## src/rtl/ld16_seq.sv

```systemverilog
// ld16_seq: M-cycle/T-cycle sequencer for LD rr,nn / LD SP,HL / LD (nn),SP
module ld16_seq #(
  parameter int T_PER_M = 4
) (
  input  logic       clk,
  input  logic       reset_n,
  input  logic       start,
  input  logic [7:0] opcode,
  output logic       busy,
  output logic [2:0] mcyc,
  output logic [1:0] tcyc,
  output logic [1:0] adr_sel,
  output logic       rd,
  output logic       wr,
  output logic       dout_hi,
  output logic       z_we,
  output logic       w_we,
  output logic       wz_inc,
  output logic       pc_inc,
  output logic       rr_we,
  output logic [1:0] rr_sel,
  output logic       sp_from_hl,
  output logic       done,
  output logic       illegal
);
  typedef enum logic [1:0] {K_IDLE, K_LD, K_SPHL, K_ST} kind_e;
  localparam logic [1:0] T_LAST = 2'(T_PER_M - 1);
  kind_e kind_q, kind_d, op_kind;
  logic [2:0] mcyc_q, mcyc_d;
  logic [1:0] tcyc_q, tcyc_d, rr_sel_q, rr_sel_d;
  logic illegal_q, illegal_d, acc, fetch, t_last;
  always_ff @(posedge clk) begin
    if (!reset_n) begin
      kind_q    <= K_IDLE;
      mcyc_q    <= 3'd0;
      tcyc_q    <= 2'd0;
      rr_sel_q  <= 2'd0;
      illegal_q <= 1'b0;
    end else begin
      kind_q    <= kind_d;
      mcyc_q    <= mcyc_d;
      tcyc_q    <= tcyc_d;
      rr_sel_q  <= rr_sel_d;
      illegal_q <= illegal_d;
    end
  end
  always_comb begin
    t_last     = tcyc_q == T_LAST;
    fetch      = (kind_q == K_LD || kind_q == K_ST) && mcyc_q <= 3'd3;
    busy       = kind_q != K_IDLE;
    mcyc       = mcyc_q;
    tcyc       = tcyc_q;
    rr_sel     = rr_sel_q;
    illegal    = illegal_q;
    rd         = fetch;
    z_we       = fetch && mcyc_q == 3'd2 && tcyc_q == 2'd2;
    w_we       = fetch && mcyc_q == 3'd3 && tcyc_q == 2'd2;
    pc_inc     = fetch && t_last;
    rr_we      = kind_q == K_LD && mcyc_q == 3'd3 && t_last;
    sp_from_hl = kind_q == K_SPHL && t_last;
    wr         = kind_q == K_ST && mcyc_q >= 3'd4 && tcyc_q != 2'd0;
    dout_hi    = kind_q == K_ST && mcyc_q == 3'd5;
    wz_inc     = kind_q == K_ST && mcyc_q == 3'd4 && t_last;
    adr_sel    = kind_q == K_SPHL ? 2'd2 : kind_q == K_ST && mcyc_q >= 3'd4 ? 2'd3 : 2'd0;
    done       = t_last && (kind_q == K_LD && mcyc_q == 3'd3 || kind_q == K_SPHL && mcyc_q == 3'd2 || kind_q == K_ST && mcyc_q == 3'd5);
  end
  always_comb begin
    op_kind   = (opcode & 8'hCF) == 8'h01 ? K_LD : opcode == 8'hF9 ? K_SPHL : opcode == 8'h08 ? K_ST : K_IDLE;
    acc       = start && (kind_q == K_IDLE || done);
    kind_d    = acc ? op_kind : done ? K_IDLE : kind_q;
    mcyc_d    = acc ? (op_kind == K_IDLE ? 3'd0 : 3'd2) : done || kind_q == K_IDLE ? 3'd0 : mcyc_q + {2'b00, t_last};
    tcyc_d    = acc || done || kind_q == K_IDLE ? 2'd0 : tcyc_q + 2'd1;
    rr_sel_d  = acc && op_kind != K_IDLE ? opcode[5:4] : rr_sel_q;
    illegal_d = acc && op_kind == K_IDLE;
  end
endmodule

```

## config.mk

```make
export PLATFORM = asap7
export DESIGN_NAME = ld16_seq
export DESIGN_NICKNAME = d
export VERILOG_FILES = /design/src/rtl/ld16_seq.sv
export SDC_FILE = /design/constraint.sdc
export NUM_CORES = 1
export LEC_CHECK = 0
export BUFFER_PORTS_ARGS = -buffer_cell BUFx2_ASAP7_75t_R
export CAP_MARGIN = 20
export CORE_MARGIN = 2
export CORE_UTILIZATION = 49
export CORNER = TC
export DETAILED_ROUTE_END_ITERATION = 16
export GPL_TIMING_DRIVEN = 1
export HOLD_SLACK_MARGIN = 15.0
export PLACE_DENSITY = 0.79
export SLEW_MARGIN = 15
export SYNTH_ARGS = -nofsm -noshare
export SYNTH_HDL_FRONTEND = slang
export SYNTH_SLANG_ARGS = --single-unit
```

## constraint.sdc

```tcl
# times in ps, capacitances in fF
create_clock -name clk -period 352 [get_ports clk]
set_clock_uncertainty 15 [all_clocks]
set_input_delay 70.4 -clock clk [delete_from_list [all_inputs] [get_ports clk]]
set_output_delay 70.4 -clock clk [all_outputs]
set_load 5 [all_outputs]
```

==> results.cfg, run 1 <==
[floorplan]
start_util_pct = 54.8
number_of_rows_created_at_floorplan = 16
core_area_um2 = 20.1
floorplan.die_area_um2 = 76.3
dieWidth_um = 8.74
die-height_um = 8.74
num_io_pins = 32

[placement]
dpl.hpwl_um = 217
gpl_congestion = 0.528
port_buffers = 31
preCtsSetupSlack_ps = 56.6

[setup_path]
setup.worst_path.end_class = output pin
required_ps = 267
critPathTopFamily = flip-flops
timing.critical_path.buf_inv = 2
timing.critical_path.slowest_stage_cell = DFFHQNx1
nature_of_the_critical_path_startpoint = flip-flop
delay_contributed_by_the_slowest_stage_of_the_critical_path_ps = 70
cp_max_fo = 7
worstPathCellList = INVx2 -> AND3x1 -> AND3x1 -> OA21x2 -> BUFx2
worst_path_most_repeated_cell = AND3x1
worstPathArrival_ps = 257
worstSetupPathType = reg2out

[yosys]
post_synth_num_cell_types = 31
synth_nets = 101
synth_seq_cells = 10
synth_warnings = 1
synth-seq-area-share_pct = 26.5
yosys-top-cells-count = 12 x AND3x1, 12 x INVx1, 10 x DFFHQNx1
synthesis.area_per_instance_um2 = 0.122
synth_area_leader_cell = DFFHQNx1
synth_top_area_share_pct = 26.5
async_reset_ff_share_pct = 0
syn-instance-count = 90
syn_area_um2 = 11.0
post_synth_main_area_contributors = DFFHQNx1 27%, AND3x1 9.5%, OA21x2 8.4%
synthFlopType = DFFHQNx1

[routing]
detailroute.wirelength.m3_um = 111
postRouteWirelength_um = 257
routed-wl-m4_um = 35
m2Wirelength_um = 88
drtPass1Iterations = 3
route.antenna.remaining_nets = 0
drtIter0Drc = 9
route.detailed.wl_per_inst_um = 1.69
detailroute.via_count = 891
vias_per_inst = 5.86
drcViolationCount = 0

[clock_tree]
htree_num_levels = 1
clk_transition_reported_paths_ps = 22
cts_sinks = 10
post_cts_setup_buffer_count = 0
cts-buffers-inserted = 3
ctsLongestPathBuffers = 2
cts_tree = done
postCtsHoldBufs = 0
cts_root_buf = BUFx2
ctsResizeCount = 0
clock_latency_on_the_worst_skew_pair_ps = 40

[global_route]
pin_count_of_the_biggest_net_entering_global_routing = 10
grt_util_all_layers_pct = 4.16
number_of_global_route_vias_before_repair = 871
grt_first_pass_wirelength_um = 418
globalRoute.totalOverflow = 0

[final_layout]
post_route_cells_drive_above_1_share_pct = 57.5
syn_to_final_growth_pct = 24.9
antenna-diode-count = 0
final_core_util_pct = 68.5
layout_net_count = 132

[timing]
worst-slew-pin-transition_ps = 66.8
setup_repair_after_global_routing_missed_its_margin = false
report.final.slew_viol_count = 0
min_period_ps = 342
fin_crit_sh_pct = 97.2
final-setup-viol-count = 0
max-slew-margin-rel_pct = 79.1
setup-tns-final_ps = 0
finalWorstSetupSlack_ps = 9.76
report.final.hold_viol_count = 0
clock.fmax_mhz = 2920

[power_and_ir_drop]
p_total_mw = 0.0681
power_density_nw_per_um2 = 4960
vdd.ir_drop.worst_v = 0.00161
total_leakage_power_nw = 13.8

[hold_path]
worstHoldPathType = in2reg

[run_status]
outcome = completed

[run]
cap_violations = 0
==> cells by family after synthesis <==
logic type	synth area share [%]
AOI/OAI and AO/OA	24.8
buffers and inverters	15.3
xor gates and xnor gates	2.92
and+or+nand+nor	30.5
DFF	26.5
==> per-stage QoR <==
stage / std cells / hold WS (ps) / instance area, um^2
3_5_place_dp: 148 / 52.9 / 13.4
2_1_floorplan: 90 / 57.3 / 11.0
4_1_cts: 152 / 40.8 / 13.7
6_report: 152 / 40.4 / 13.7
5_1_grt: 152 / 40.0 / 13.7
3_3_place_gp: 148 / 53.0 / 13.4
==> routing by layer <==
metal  vias up  track usage [%]  part of all wire [%]
M7           -                0                     0
M6           0                0                     0
M5           0             2.41                   8.6
M4          22             3.06                    14
M3          58             7.43                    43
M2         444             7.72                    34
M1         367                -                     -
==> registers in the layout, summed over array words and instances, names as in the netlist <==
| signal | cells |
|---|---|
| illegal | 1 |
| kind_q | 2 |
| mcyc | 3 |
| rr_sel | 2 |
| tcyc | 2 |
==> where the power goes <==
part	switching [mW]	total [mW]	internal [mW]
clock network	0.0126	0.0265	0.0139
logic	0.00378	0.00748	0.00369
registers	0.000223	0.0341	0.0339
==> layout by cell type (no fill, tap or decap), types with 2 or more instances in the layout <==
master,instances
INVx1,12
NAND2x1,2
AND3x1,12
OA21x2,9
OR3x1,4
AOI211x1,2
BUFx3,2
DFFHQNx1,9
INVx2,3
AOI22x1,2
AO21x1,2
BUFx2,34
NOR2x1,2
OR2x4,2
AND2x2,5
AND4x2,3
==> cell type report <==
cell class	count	area [um^2]
timing repair buffer	33	2.43
fill	121	6.33
inverter	15	0.700
multi-input combinational	58	6.40
clock buffer	4	0.335
tap	32	0.933
sequential	10	2.93
==> final timing paths <==
kind              from   endpoint  slack [ps]  depth (start not counted)
max            mcyc[1]       done          10                          5
min            reset_n    illegal          40                          2
max reg2reg    tcyc[0]  rr_sel[1]          71                          6
min reg2reg  rr_sel[0]  rr_sel[0]          53                          2
(Power assumes the default switching activity.)
==> run 2: changes to the inputs <==
Settings changed: SETUP_SLACK_MARGIN set to 30.0.
==> results.cfg, run 2 (synthesis results as in run 1) <==
[setup_path]
delay_contributed_by_the_slowest_stage_of_the_critical_path_ps = 77
cp_max_fo = 7
worst-r2r-cell-count = 6
worstSetupPathType = reg2out
r2r-start = tcyc[1]
setup.worst_path.end_class = output pin
nature_of_the_critical_path_startpoint = flip-flop
worstPathArrival_ps = 233
timing.critical_path.slowest_stage_cell = DFFHQNx2
timing.critical_path.buf_inv = 2
cp_num_cells = 4
reg2reg_to = mcyc[1]
worstPathCellList = INVx2 -> AND3x2 -> AND4x2 -> BUFx3
critPathTopFamily = flip-flops
required_ps = 267
r2r_slack_ps = 83

[routing]
route.antenna.remaining_nets = 0
drcViolationCount = 0
routed-wl-m4_um = 37
detailroute.wirelength.m3_um = 123
detailroute.via_count = 948
drtPass1Iterations = 2
m2Wirelength_um = 89
route.detailed.wl_per_inst_um = 1.67
postRouteWirelength_um = 271
drtIter0Drc = 13
vias_per_inst = 5.85

[run]
cap_violations = 0

[final_layout]
syn_to_final_growth_pct = 33.6
final_cells = 162
most-common-layout-cells = 32 x BUFx2, 14 x BUFx3, 12 x INVx1
layout_net_count = 142
finalInstanceArea_um2 = 14.7
antenna-diode-count = 0
layout_commonest_cell = BUFx2
post_route_cells_drive_above_1_share_pct = 63.1
largest_register_ffs = 3

[timing]
report.final.slew_viol_count = 0
min_period_ps = 318
clock.fmax_mhz = 3150
setup_repair_after_global_routing_missed_its_margin = true
worst-slew-pin-transition_ps = 52.1
fin_crit_sh_pct = 90.3
setup-tns-final_ps = 0
final-setup-viol-count = 0
report.final.hold_viol_count = 0
finalWorstSetupSlack_ps = 34.0
max-slew-margin-rel_pct = 83.7

[floorplan]
start_util_pct = 54.8
die-height_um = 8.74
number_of_rows_created_at_floorplan = 16
floorplan.die_area_um2 = 76.3
core_area_um2 = 20.1
num_io_pins = 32
dieWidth_um = 8.74

[clock_tree]
cts-buffers-inserted = 3
cts_root_buf = BUFx2
cts_tree = done
postCtsHoldBufs = 0
ctsLongestPathBuffers = 2
htree_num_levels = 1
clock_latency_on_the_worst_skew_pair_ps = 41
cts_sinks = 10
clk_transition_reported_paths_ps = 21

[power_and_ir_drop]
total_leakage_power_nw = 16.1
power_density_nw_per_um2 = 4670
vdd.ir_drop.worst_v = 0.00162

[global_route]
globalRoute.totalOverflow = 0
grt_first_pass_wirelength_um = 426
pin_count_of_the_biggest_net_entering_global_routing = 9
grt_util_all_layers_pct = 4.21
number_of_global_route_vias_before_repair = 896

[placement]
placed_cells = 148
port_buffers = 31
gpl_congestion = 0.528
preCtsSetupSlack_ps = 56.6
placement_cell_area_um2 = 13.4
dpl.hpwl_um = 217

[hold_path]
worstHoldPathType = in2reg
hold_path.startpoint = reset_n
whs_path_cells = 2
hold-path-endpoint = tcyc[0]

[run_status]
outcome = completed
-- run 2: cell types whose count changed in the layout (fill, tap and decap cells not counted) --
cell / change
BUFx3: +12
BUFx2: -2
DFFHQNx1: -2
DFFHQNx2: +2
AND3x1: -1
AND3x2: +1
-- run 2: worst max-delay path by stage --
| stage | startpoint | endpoint | slack [ps] |
|---|---|---|---|
| after global routing | mcyc[2] | wz_inc | 28 |
| after floorplan | mcyc[2] | wz_inc | 62 |
| after global placement | opcode[6] | rr_sel[0] | 59 |
| final | mcyc[2] | wz_inc | 34 |
| after detailed placement | opcode[6] | mcyc[1] | 57 |
| after CTS | mcyc[2] | wz_inc | 32 |
-- run 2: metrics by stage --
stage / total power, mW / utilization, % / hold slack, ps
after floorplan: 0.0396 / - / 57.3
after detailed placement: 0.0430 / 66.7 / 52.9
after global routing: 0.0700 / 73.2 / 38.7
final: 0.0685 / 73.2 / 39.6
after CTS: 0.0684 / 70.5 / 40.8
after global placement: 0.0428 / 66.7 / 53.0
-- run 2: worst register-to-register path, stage delays in order (launching register included) --
cell	delay (ps)
DFFHQNx1	71
OR2x4	43
OR3x1	30
AO21x1	29
AO211x2	30
INVx1	16
OA21x2	25
-- run 2: final cells by class --
type | count | area (um^2)
Clock buffer | 4 | 0.335
Sequential cell | 10 | 2.96
Timing Repair Buffer | 43 | 3.34
Fill cell | 119 | 5.38
Multi-Input combinational cell | 58 | 6.42
Inverter | 15 | 0.700
Tap cell | 32 | 0.933
-- run 2: power by group --
part | switching, mW | total, mW | internal (mW)
combinational | 0.00386 | 0.00770 | 0.00383
sequential | 0.000183 | 0.0341 | 0.0339
clock | 0.0128 | 0.0267 | 0.0139
total | 0.0169 | 0.0685 | 0.0516
-- run 2: layer usage --
metal | global-route usage [%] | up-vias | part of all wire (%)
M1 | - | 387 | -
M2 | 7.68 | 477 | 33
M3 | 7.75 | 62 | 45
M4 | 3.12 | 22 | 14
M5 | 2.30 | 0 | 7.4
M6 | 0 | 0 | 0
M7 | 0 | - | 0
-- run 2: timing repair --
action / CTS / global route
pin swaps: 1 / 0
gates resized for setup: 5 / 1
setup buffers: 4 / 6
endpoints found under the hold margin: 0 / 0
setup endpoints to repair: 5 / 3
